File: src/rtl/execute_pkg.sv
// execute_pkg: pipeline register types shared by the EX, MEM and WB stages
package execute_pkg;
  localparam int XLEN = 32;
  typedef struct packed {
    logic [XLEN-1:0] alu_result;
    logic [XLEN-1:0] rs2_data;
    logic [4:0]      rd;
    logic            reg_write;
    logic            mem_read;
    logic            mem_write;
    logic            mem_to_reg;
  } ex_mem_t;
  typedef struct packed {
    logic [XLEN-1:0] data;
    logic [XLEN-1:0] alu_result;
    logic [4:0]      rd;
    logic            reg_write;
    logic            mem_to_reg;
  } mem_wb_t;
endpackage

File: src/rtl/memory_pkg.sv
// memory_pkg: MEM-stage state, retire causes and timeout counter sizing
package memory_pkg;
  typedef enum logic [1:0] {IDLE, WAIT_GNT, WAIT_RVALID} mem_state_t;
  typedef enum logic [1:0] {RC_OK, RC_MISALIGNED, RC_TIMEOUT} retire_cause_t;
  localparam logic [3:0] WSTRB_WORD = 4'hF;
  function automatic int tcnt_width(input int n);
    return (n < 1) ? 1 : $clog2(n + 1);
  endfunction
endpackage

File: src/rtl/dmem_port_fsm.sv
// dmem_port_fsm: data-memory handshake sequencing, stall generation and timeout abort
module dmem_port_fsm
  import memory_pkg::*;
#(
  parameter int TIMEOUT_CYCLES = 255
) (
  input  logic          clk,
  input  logic          reset,
  input  logic          mem_op,
  input  logic          is_load,
  input  logic          misalign,
  input  logic          dmem_gnt,
  input  logic          dmem_rvalid,
  output logic          dmem_req,
  output logic          dmem_we,
  output logic          mem_stall,
  output logic          retire,
  output retire_cause_t cause
);
  localparam int TW = tcnt_width(TIMEOUT_CYCLES);
  mem_state_t state, next;
  logic [TW-1:0] cnt;
  logic expired, req_c, stall_c, retire_c;
  assign expired = cnt == TW'(TIMEOUT_CYCLES);
  always_ff @(posedge clk) begin
    if (reset) begin
      state <= IDLE;
      cnt   <= '0;
    end else begin
      state <= next;
      cnt   <= (next != state || state == IDLE) ? '0 : cnt + 1'b1;
    end
  end
  always_comb begin
    next     = state;
    req_c    = 1'b0;
    stall_c  = 1'b0;
    retire_c = 1'b0;
    cause    = RC_OK;
    case (state)
      IDLE: begin
        if (!mem_op) retire_c = 1'b1;
        else if (misalign) begin
          retire_c = 1'b1;
          cause    = RC_MISALIGNED;
        end else begin
          req_c = 1'b1;
          if (!is_load && dmem_gnt) retire_c = 1'b1;
          else begin
            stall_c = 1'b1;
            next    = dmem_gnt ? WAIT_RVALID : WAIT_GNT;
          end
        end
      end
      WAIT_GNT: begin
        req_c = 1'b1;
        if (dmem_gnt && !is_load) begin
          retire_c = 1'b1;
          next     = IDLE;
        end else if (dmem_gnt) begin
          stall_c = 1'b1;
          next    = WAIT_RVALID;
        end else if (expired) begin
          retire_c = 1'b1;
          cause    = RC_TIMEOUT;
          next     = IDLE;
        end else stall_c = 1'b1;
      end
      WAIT_RVALID: begin
        if (dmem_rvalid) begin
          retire_c = 1'b1;
          next     = IDLE;
        end else if (expired) begin
          retire_c = 1'b1;
          cause    = RC_TIMEOUT;
          next     = IDLE;
        end else stall_c = 1'b1;
      end
      default: next = IDLE;
    endcase
  end
  assign dmem_req  = req_c & ~reset;
  assign dmem_we   = dmem_req & ~is_load;
  assign mem_stall = stall_c & ~reset;
  assign retire    = retire_c & ~reset;
endmodule

File: src/rtl/memory_stage.sv
// memory_stage: RV32 MEM stage driving the data-memory bus and the MEM/WB register
module memory_stage
  import execute_pkg::*;
  import memory_pkg::*;
#(
  parameter int XLEN           = 32,
  parameter int TIMEOUT_CYCLES = 255
) (
  input  logic            clk,
  input  logic            reset,
  input  ex_mem_t         ex_mem,
  output mem_wb_t         mem_wb,
  output logic            mem_stall,
  output logic            dmem_req,
  output logic            dmem_we,
  output logic [XLEN-1:0] dmem_addr,
  output logic [XLEN-1:0] dmem_wdata,
  output logic [3:0]      dmem_wstrb,
  input  logic            dmem_gnt,
  input  logic            dmem_rvalid,
  input  logic [XLEN-1:0] dmem_rdata,
  output logic            misaligned,
  output logic            bus_error
);
  logic          mem_op, is_load, misalign, retire;
  retire_cause_t cause;
  mem_wb_t       wb_next;
  assign mem_op   = ex_mem.mem_read | ex_mem.mem_write;
  assign is_load  = ex_mem.mem_read;
  assign misalign = |ex_mem.alu_result[1:0];
  dmem_port_fsm #(.TIMEOUT_CYCLES(TIMEOUT_CYCLES)) u_fsm (
    .clk         (clk),
    .reset       (reset),
    .mem_op      (mem_op),
    .is_load     (is_load),
    .misalign    (misalign),
    .dmem_gnt    (dmem_gnt),
    .dmem_rvalid (dmem_rvalid),
    .dmem_req    (dmem_req),
    .dmem_we     (dmem_we),
    .mem_stall   (mem_stall),
    .retire      (retire),
    .cause       (cause)
  );
  assign dmem_addr  = ex_mem.alu_result;
  assign dmem_wdata = ex_mem.rs2_data;
  assign dmem_wstrb = dmem_we ? WSTRB_WORD : 4'h0;
  assign misaligned = retire && cause == RC_MISALIGNED;
  assign bus_error  = retire && cause == RC_TIMEOUT;
  // Only a load completing normally carries bus data; every other retirement writes 0
  always_comb begin
    wb_next            = '0;
    wb_next.data       = (cause == RC_OK && is_load) ? dmem_rdata : '0;
    wb_next.alu_result = ex_mem.alu_result;
    wb_next.rd         = ex_mem.rd;
    wb_next.reg_write  = ex_mem.reg_write;
    wb_next.mem_to_reg = ex_mem.mem_to_reg;
  end
  always_ff @(posedge clk) begin
    if (reset) mem_wb <= '0;
    else mem_wb <= mem_stall ? '0 : wb_next;
  end
endmodule

File: config.mk
export PLATFORM = asap7
export DESIGN_NAME = memory_stage
export DESIGN_NICKNAME = d
export VERILOG_FILES = /design/src/rtl/execute_pkg.sv /design/src/rtl/memory_pkg.sv /design/src/rtl/dmem_port_fsm.sv /design/src/rtl/memory_stage.sv
export SDC_FILE = /design/constraint.sdc
export NUM_CORES = 1
export LEC_CHECK = 0
export ABC_AREA = 1
export BUFFER_PORTS_ARGS = -buffer_cell BUFx2_ASAP7_75t_R
export CORE_UTILIZATION = 25
export CORNER = TC
export CTS_CLUSTER_SIZE = 16
export DETAILED_ROUTE_END_ITERATION = 7
export PLACE_DENSITY_LB_ADDON = 0.1
export SETUP_SLACK_MARGIN = 5.0
export SLEW_MARGIN = 20
export SYNTH_ARGS = -nofsm -noshare
export SYNTH_HDL_FRONTEND = slang
export SYNTH_HIERARCHICAL = 1
export SYNTH_MINIMUM_KEEP_SIZE = 0
export SYNTH_SLANG_ARGS = --single-unit
File: constraint.sdc
# times in ps, capacitances in fF
create_clock -name clk -period 280 [get_ports clk]
set_input_delay 28 -clock clk [delete_from_list [all_inputs] [get_ports clk]]
set_output_delay 28 -clock clk [all_outputs]
set_load 1 [all_outputs]
# Word-level counts from Yosys, hierarchy flattened
# Cells that the tools add are included.
# W data, S select, Z words.
# op_classes
add_sub_neg	1
eq_ne	6
n_mux	36
bitwise	8
reduce_logical	12
# ops
operator	n
$mux W2	13
$mux W1	17
$pmux W2 S3	2
$add A8 B1 Y8 const B	1
$eq A8 B8 Y1 const B	1
$pmux W1 S3	2
$reduce_or A2 Y1	3
$and A1 B1 Y1	4
$eq A2 B1 Y1 const B	2
$eq A2 B2 Y1 const B	2
$logic_and A1 B1 Y1	4
$logic_not A2 Y1	2
$mux W4	1
$not A1 Y1	3
$reduce_or A3 Y1	1
$ne A2 B2 Y1	1
$pmux W1 S2	1
$logic_not A1 Y1	1
$logic_or A1 B1 Y1	1
$or A1 B1 Y1	1
# word_totals
reg_bits	81
out_inout_bits	144

# Logic depth before layout (Yosys ltp)
# Gate-level depths: netlist (run 1).
# logic_depth
word_depth	9
depth_mapped	10
ltp_nobuf	9

# Modules after synthesis
# Netlist (run 1), hierarchy kept.
# by_module_without_submodules
module	n_inst	cells_each	area_per_inst_um2	seq_area_each_um2
memory_stage	1	332	41.480	20.704
dmem_port_fsm	1	79	9.681	2.916

# Worst setup path before layout (run 1)
# OpenSTA, ideal clock, no wires.
# synth_timing
path_type	register -> register
start	register u_fsm.cnt[0]
end	register mem_wb[28] (netlist bit)
setup_time_ps	16.8
arrival_time_ps	257.5
required_ps	263.2
slack_ps	5.7
path_stages_with_launch	10
path_buffers	2
cell_sequence	DFFHQNx1 -> NOR2x2 -> AND2x2 -> AOI21x1 -> OAI21x1 -> AOI21x1 -> NOR2x2 -> BUFx3 -> BUFx3 -> AND2x2
# synth_between
elab_chain_cells	7
elab_cells_between_ends	8
# synth_rtl
element	line_no	rtl
start: declaration	dmem_port_fsm.sv:22	logic [TW-1:0] cnt;
start signal: assignment	dmem_port_fsm.sv:31	cnt <= (next != state || state == IDLE) ? '0 : cnt + 1'b1;
$eq A8 B8 Y1 *	dmem_port_fsm.sv:24	assign expired = cnt == TW'(TIMEOUT_CYCLES);
$mux W1 *	dmem_port_fsm.sv:63, dmem_port_fsm.sv:73	
$mux W1	dmem_port_fsm.sv:60	end else if (dmem_gnt) begin
$mux W1	dmem_port_fsm.sv:57	if (dmem_gnt && !is_load) begin
$pmux W1 S3 *	dmem_port_fsm.sv:40	case (state)
$and A1 B1 Y1 *	dmem_port_fsm.sv:84	assign mem_stall = stall_c & ~reset;
via mem_stall	memory_stage.sv:13	output logic mem_stall,
$reduce_or A2 Y1 (no line) *	n/a	
end signal: assignment	memory_stage.sv:61	else mem_wb <= mem_stall ? '0 : wb_next;
end: declaration	memory_stage.sv:12	output mem_wb_t mem_wb,
# The timed path passes the listed nets; every way through them passes the cells marked *.
# A chain may end at the register's enable or synchronous reset.

# Worst setup path in the final report (run 1)
# layout_timing
start	register u_fsm.cnt[3]
end	output port bus_error
# layout_between
elab_chain_cells	7
elab_cells_between_ends	14
# layout_rtl
element	line_no	rtl
$eq A8 B8 Y1 *	dmem_port_fsm.sv:24	
$mux W1 *	dmem_port_fsm.sv:63, dmem_port_fsm.sv:73	
$mux W1	dmem_port_fsm.sv:60	
$mux W1	dmem_port_fsm.sv:57	
$pmux W1 S3 *	dmem_port_fsm.sv:40	
$and A1 B1 Y1 *	dmem_port_fsm.sv:85	assign retire = retire_c & ~reset;
via retire	memory_stage.sv:25	logic mem_op, is_load, misalign, retire;
$logic_and A1 B1 Y1 *	memory_stage.sv:49	assign bus_error = retire && cause == RC_TIMEOUT;
end: declaration	memory_stage.sv:23	output logic bus_error
# Marked as above.

==> results.cfg, run 1 <==
[critical_path]
crit_arrival_ps = 267
crit_path_start = u_fsm/cnt[3]
critPathTopFamily = simple AND/OR/NAND/NOR gates
cp_cell_sequence = NOR2x1 > BUFx3 > NAND2x2 > OAI21x1 > NAND3x1 > AOI21x1 > AND3x1 > BUFx3
critPathMaxStageDelay_ps = 61
path_class = flop to output port
worst_path_max_delay_cell = DFFHQNx1
cp-end-kind = output port
reg2reg_from = u_fsm/cnt[1]
critPathMaxFanout = 4
worstPathRequired_ps = 252
crit_path_frequent_cell = BUFx3
critPathBufInv = 2
crit_path_start_kind = flop

[place]
placed_area_sq_um = 63.3
place_ws_ps = 11.9
hpwl_microns = 909
gp_congestion = 0.530
dp.cells = 646
port_buffers = 188

[floorplan]
start_util_pct = 25.6
num_rows = 52
die-area_sq_um = 266
die_x_microns = 16.3
ios = 253
core-area_sq_um = 200
die_h_microns = 16.3

[global_routing]
grt_pass1_wl_microns = 1820
grt_pass1_vias = 4210
grt_max_degree = 40
grt_usage_pct = 5.38
overflow = 0

[timing]
worst_slew_pin_slew_ps = 53.4
slew_viol_final = 0
fin_ws_ps = -15.5
clock_skew_ps = 3.93
whs_ps = 3.70
rsz0062_at_grt = true
fmax_mhz = 3380
hold_violations = 0
slew_headroom_pct = 83.3
period_needed_ps = 295
tns_ps = -146
setup_viol = 27
period_share_pct = 106

[clock_tree]
numCtsBuffers = 9
cts_tree = done
cts-root-buf = BUFx4
htreeDepth = 3
cts_sinks = 81
cts_buffer_depth = 2
clk_pin_slew_ps = 25
clock_latency_ps = 64

[final_layout]
layout_common_cells = BUFx2, INVx1, DFFHQNx1
final_common_cell = BUFx2
fin_area_sq_um = 77.8
final_cells = 815
final_util_pct = 38.9
diodes = 0
area_growth_pct = 52.1
drive_above_1_share_pct = 63.0
finalNetCount = 815

[outcome]
status = finished, violations left
violations = negative setup slack

[synthesis]
syn-cell-area_sq_um = 51.2
syn_nets = 520
syn_avg_cell_area_sq_um = 0.124
yosys_register_bits = 81
synthDistinctLibCells = 24
synth-xor-area-share_pct = 1.57
synth-adder-area-share_pct = 0
seq_area_frac_synth_pct = 46.2
synth_comb_area_leader = simple AND/OR/NAND/NOR gates
synth_compound_area_share_pct = 3.28
yosysWarnings = 33
synth_cells = 411
async_flop_share_pct = 0
synth_ff_type = DFFHQNx1
synth-simple-area-share_pct = 25.8

[job]
maxCapViolCount = 0

[routing]
routed_via_density = 4.81
drc = 0
routed_wl_microns = 1160
drt_pass1_iterations = 2
wl_per_cell_microns = 1.42
drtIter0Drc = 27
antenna_left = 0
num_vias = 3919

[power_and_ir_drop]
p_per_area_mw_per_mm2 = 9490
vdd_drop_max_uv = 3040
power_mw = 0.738
leakage_nw = 71.5

[worst_hold_path]
worstHoldPathType = primary input to flop
min-delay-start = dmem_rdata[10]
## sequential cells by signal, summed over array words and instances (netlist names)
register     cells
mem_wb          71
u_fsm/state      2
u_fsm/cnt        8
## power by group
part           total [mW]  switching, mW  internal (mW)  leakage, nW
Combinational       0.150         0.0620         0.0877         51.1
Clock               0.229          0.120          0.109         2.30
Sequential          0.359        0.00427          0.355         18.1
## cells in the mapped netlist, types with 2 or more instances
cell | n | share of area, %
BUFx2 | 71 | 10
AND2x2 | 45 | 7.7
NOR3x1 | 32 | 10
BUFx12f | 6 | 3.1
OR2x2 | 2 | 0.34
NOR2x2 | 3 | 0.85
XNOR2x2 | 4 | 1.3
BUFx3 | 2 | 0.34
NOR2x1 | 12 | 2.1
AOI21x1 | 7 | 1.6
AND3x1 | 8 | 1.4
NAND2x2 | 4 | 1.1
NAND2x1 | 9 | 1.5
INVx1 | 112 | 9.6
OA21x2 | 2 | 0.40
OAI21x1 | 4 | 0.91
DFFHQNx1 | 81 | 46
## kinds of logic (layout without fill, tap and decap cells)
family          count (synthesis)  count (layout)
buf+inv                       192             492
simple gates                  118             118
flops                          81              81
compound gates                 15              15
xor+xnor                        5               5
## timing repair
| action | CTS | global route |
|---|---|---|
| pin swaps | 13 | 7 |
| hold buffers | 132 | 8 |
| setup endpoints to repair | 9 | 80 |
| hold endpoints to repair | 73 | 8 |
| setup buffers | 10 | 3 |
| cloned | 0 | 2 |
| resized for setup | 20 | 13 |
## final timing paths
path | slack (ps) | to | depth (start not counted)
hold / removal | 4 | mem_wb[49] | 4
setup reg to reg | -4 | mem_wb[48] | 10
setup / recovery | -15 | bus_error | 8
hold reg to reg | 71 | u_fsm/cnt[7] | 2
## metal layers
metal  global-route usage (%)  vias to the layer above  wire [microns]
M1                          -                     1694               -
M2                       9.40                     1822             388
M3                       11.1                      228             555
M4                       2.46                      165             102
M5                       3.40                       10             111
M6                      0.119                        0               1
M7                          0                        -               0
## worst reg2reg max path: cells and delay by family, from the launching register on
kind | cells | stage delay [ps]
simple gates | 6 | 127
flops | 1 | 66
buf+inv | 2 | 55
compound gates | 2 | 31
## layout make-up
cell class / instances / area [sq um]
clock buffers: 13 / 1.57
fillers: 1063 / 122
well taps: 104 / 3.03
clock inverters: 3 / 0.262
multi-input cells: 138 / 16.0
repair buffers: 363 / 28.3
flip-flops and latches: 81 / 23.6
inverters: 113 / 4.97
Note: power is estimated with default switching activity, not from simulation.
==> run 2: changes to the inputs <==
--- a/config.mk
+++ b/config.mk
@@ -16,6 +16,4 @@
 export SLEW_MARGIN = 20
 export SYNTH_ARGS = -nofsm -noshare
 export SYNTH_HDL_FRONTEND = slang
-export SYNTH_HIERARCHICAL = 1
-export SYNTH_MINIMUM_KEEP_SIZE = 0
 export SYNTH_SLANG_ARGS = --single-unit
==> results.cfg, run 2 <==
[outcome]
status = finished, violations left
violations = negative setup slack

[floorplan]
start_util_pct = 25.3
die-area_sq_um = 253
die_x_microns = 15.9
core-area_sq_um = 191
ios = 253
num_rows = 51
die_h_microns = 15.9

[final_layout]
num-fill-cells = 1029
diodes = 0
layout_common_cells = BUFx2, INVx1, DFFHQNx1
final_cells = 817
final_common_cell = BUFx2
area_growth_pct = 60.5
drive_above_1_share_pct = 57.2
top_register = mem_wb
largest_reg_flops = 71
final_util_pct = 40.7
fin_area_sq_um = 77.7
finalNetCount = 819
reg_top3 = mem_wb: 71 flops, u_fsm.cnt: 8 flops, u_fsm.state: 2 flops

[timing]
worst_slew_pin_slew_ps = 64.8
clock_skew_ps = 3.56
period_share_pct = 110
fmax_mhz = 3250
fin_ws_ps = -27.4
slew_headroom_pct = 79.7
hold_violations = 0
rsz0062_at_grt = true
slew_viol_final = 0
period_needed_ps = 307
tns_ps = -191
setup_viol = 35
whs_ps = 6.47

[routing]
wl_per_cell_microns = 1.44
routed_wl_microns = 1180
num_vias = 3994
antenna_left = 0
wl_m2_microns = 430
routed_via_density = 4.89
wl_m4_microns = 149
drt_pass1_iterations = 2
drtIter0Drc = 89
drc = 0
wl_m3_microns = 496

[global_routing]
grt_max_degree = 42
grt_usage_pct = 5.48
grt_pass1_vias = 4103
overflow = 0
grt_pass1_wl_microns = 1760

[power_and_ir_drop]
vdd_drop_max_uv = 2520
leakage_nw = 74.5
power_mw = 0.807
p_per_area_mw_per_mm2 = 10400

[worst_hold_path]
min-delay-start = dmem_rvalid
hold_path_end = u_fsm.cnt[5]
worstHoldPathType = primary input to flop
hold_depth = 3

[synthesis]
synth.area.top_cells = DFFHQNx1, BUFx2, INVx1, NOR2x1, AND3x1
syn_avg_cell_area_sq_um = 0.116
synth_top_area_share_pct = 48.8
yosys.area.top_type = DFFHQNx1
synthDistinctLibCells = 24
seq_area_frac_synth_pct = 48.8
synth_cells = 416
yosysWarnings = 1
syn_nets = 525
syn-cell-area_sq_um = 48.4
async_flop_share_pct = 0
yosys_register_bits = 81
synthTopCellsByCount = INVx1, DFFHQNx1, BUFx2
synth_ff_type = DFFHQNx1
yosysMostFrequentCell = INVx1

[clock_tree]
cts_buffer_depth = 2
cts_sinks = 81
clock_latency_ps = 63
cts-root-buf = BUFx4
clk_pin_slew_ps = 25
cts_tree = done
htreeDepth = 3
numCtsBuffers = 9

[place]
dp.cells = 631
place_ws_ps = 12.3
gp_congestion = 0.527
port_buffers = 188
hpwl_microns = 861
placed_area_sq_um = 59.7

[critical_path]
cp_cell_sequence = NOR2x1 > NAND2x2 > OAI21x1 > NAND2x1 > NOR2x1 > OAI21x1 > NOR2x1 > BUFx3
critPathBufInv = 1
critPathMaxFanout = 4
worstPathRequired_ps = 252
reg2reg_depth = 11
crit_path_frequent_cell = NOR2x1
path_class = flop to output port
crit_path_start_kind = flop
cp-end-kind = output port
reg2reg_from = u_fsm.cnt[2]
r2r_slack_ps = -9
r2r_end = mem_wb[47]
crit_arrival_ps = 279
critPathTopFamily = simple AND/OR/NAND/NOR gates
critPathMaxStageDelay_ps = 68
worst_path_max_delay_cell = DFFHQNx1

[job]
maxCapViolCount = 0
==> run 2: cell count changes after synthesis, moves of 3 or more <==
| cell | change |
|---|---|
| AND2x2 | -42 |
| AND3x1 | +33 |
| BUFx12f | -6 |
| BUFx2 | +8 |
| BUFx6f | +3 |
| NAND2x2 | -3 |
| NOR2x1 | +34 |
| NOR3x1 | -30 |
| OAI21x1 | +4 |
| OR3x1 | +3 |
| XNOR2x2 | -4 |
==> run 2: how the worst max path moves through the flow <==
stage | startpoint | end | depth (start not counted)
5_1_grt | u_fsm.cnt[6] | bus_error | 8
2_1_floorplan | u_fsm.cnt[0] | u_fsm.cnt[6] | 7
3_5_place_dp | u_fsm.cnt[3] | mem_wb[35] | 7
4_1_cts | u_fsm.cnt[6] | bus_error | 8
3_3_place_gp | u_fsm.state[1] | mem_wb[9] | 6
6_report | u_fsm.cnt[6] | bus_error | 8
==> run 2: final cells by class <==
cell class | count | area [sq um] | share of cell area, %
clock buffers | 15 | 2.39 | 3.08
inverters | 115 | 5.04 | 6.49
clock inverters | 1 | 0.0729 | 0.0938
repair buffers | 366 | 29.4 | 37.9
well taps | 102 | 2.97 | 3.83
flip-flops and latches | 81 | 23.6 | 30.4
multi-input cells | 137 | 14.2 | 18.2
==> run 2: repair_timing <==
item	CTS	global route
endpoints found under the hold margin	73	7
pin swaps	4	6
endpoints found under the setup margin	3	74
setup buffers	7	9
gates resized for setup	6	50
gates cloned	0	8
hold buffers	132	14
==> run 2: metal layers <==
| metal | share of wire [%] | global-route usage (%) |
|---|---|---|
| M3 | 42 | 10.3 |
| M6 | 0.17 | 0.230 |
| M2 | 37 | 10.5 |
| M4 | 13 | 3.30 |
| M7 | 0 | 0 |
| M5 | 8.3 | 2.88 |
==> run 2: report_power, final <==
group	switching, mW	total [mW]	internal [mW]
clock	0.119	0.289	0.170
combinational	0.0633	0.156	0.0928
sequential	0.00443	0.362	0.357
total	0.187	0.807	0.620
==> run 2: kinds of logic (layout without fill, tap and decap cells) <==
| family | Yosys count | count (layout) | synth area share (%) |
|---|---|---|---|
| and+or+nand+nor | 114 | 114 | 22.2 |
| DFF | 81 | 81 | 48.8 |
| AOI/OAI and AO/OA | 22 | 22 | 5.15 |
| xor gates and xnor gates | 1 | 1 | 0.331 |
| buffers and inverters | 198 | 497 | 23.5 |
==> run 2: worst register-to-register path: stages, from the launching register on <==
cell and delay, ps:
DFFHQNx1 61, NOR2x1 22, NAND2x2 25, BUFx3 23, OAI21x1 12, OAI21x1 15, NOR2x2 16, BUFx6f 24
NAND3x2 28, BUFx6f 27, BUFx12f 20, NOR2x1 13
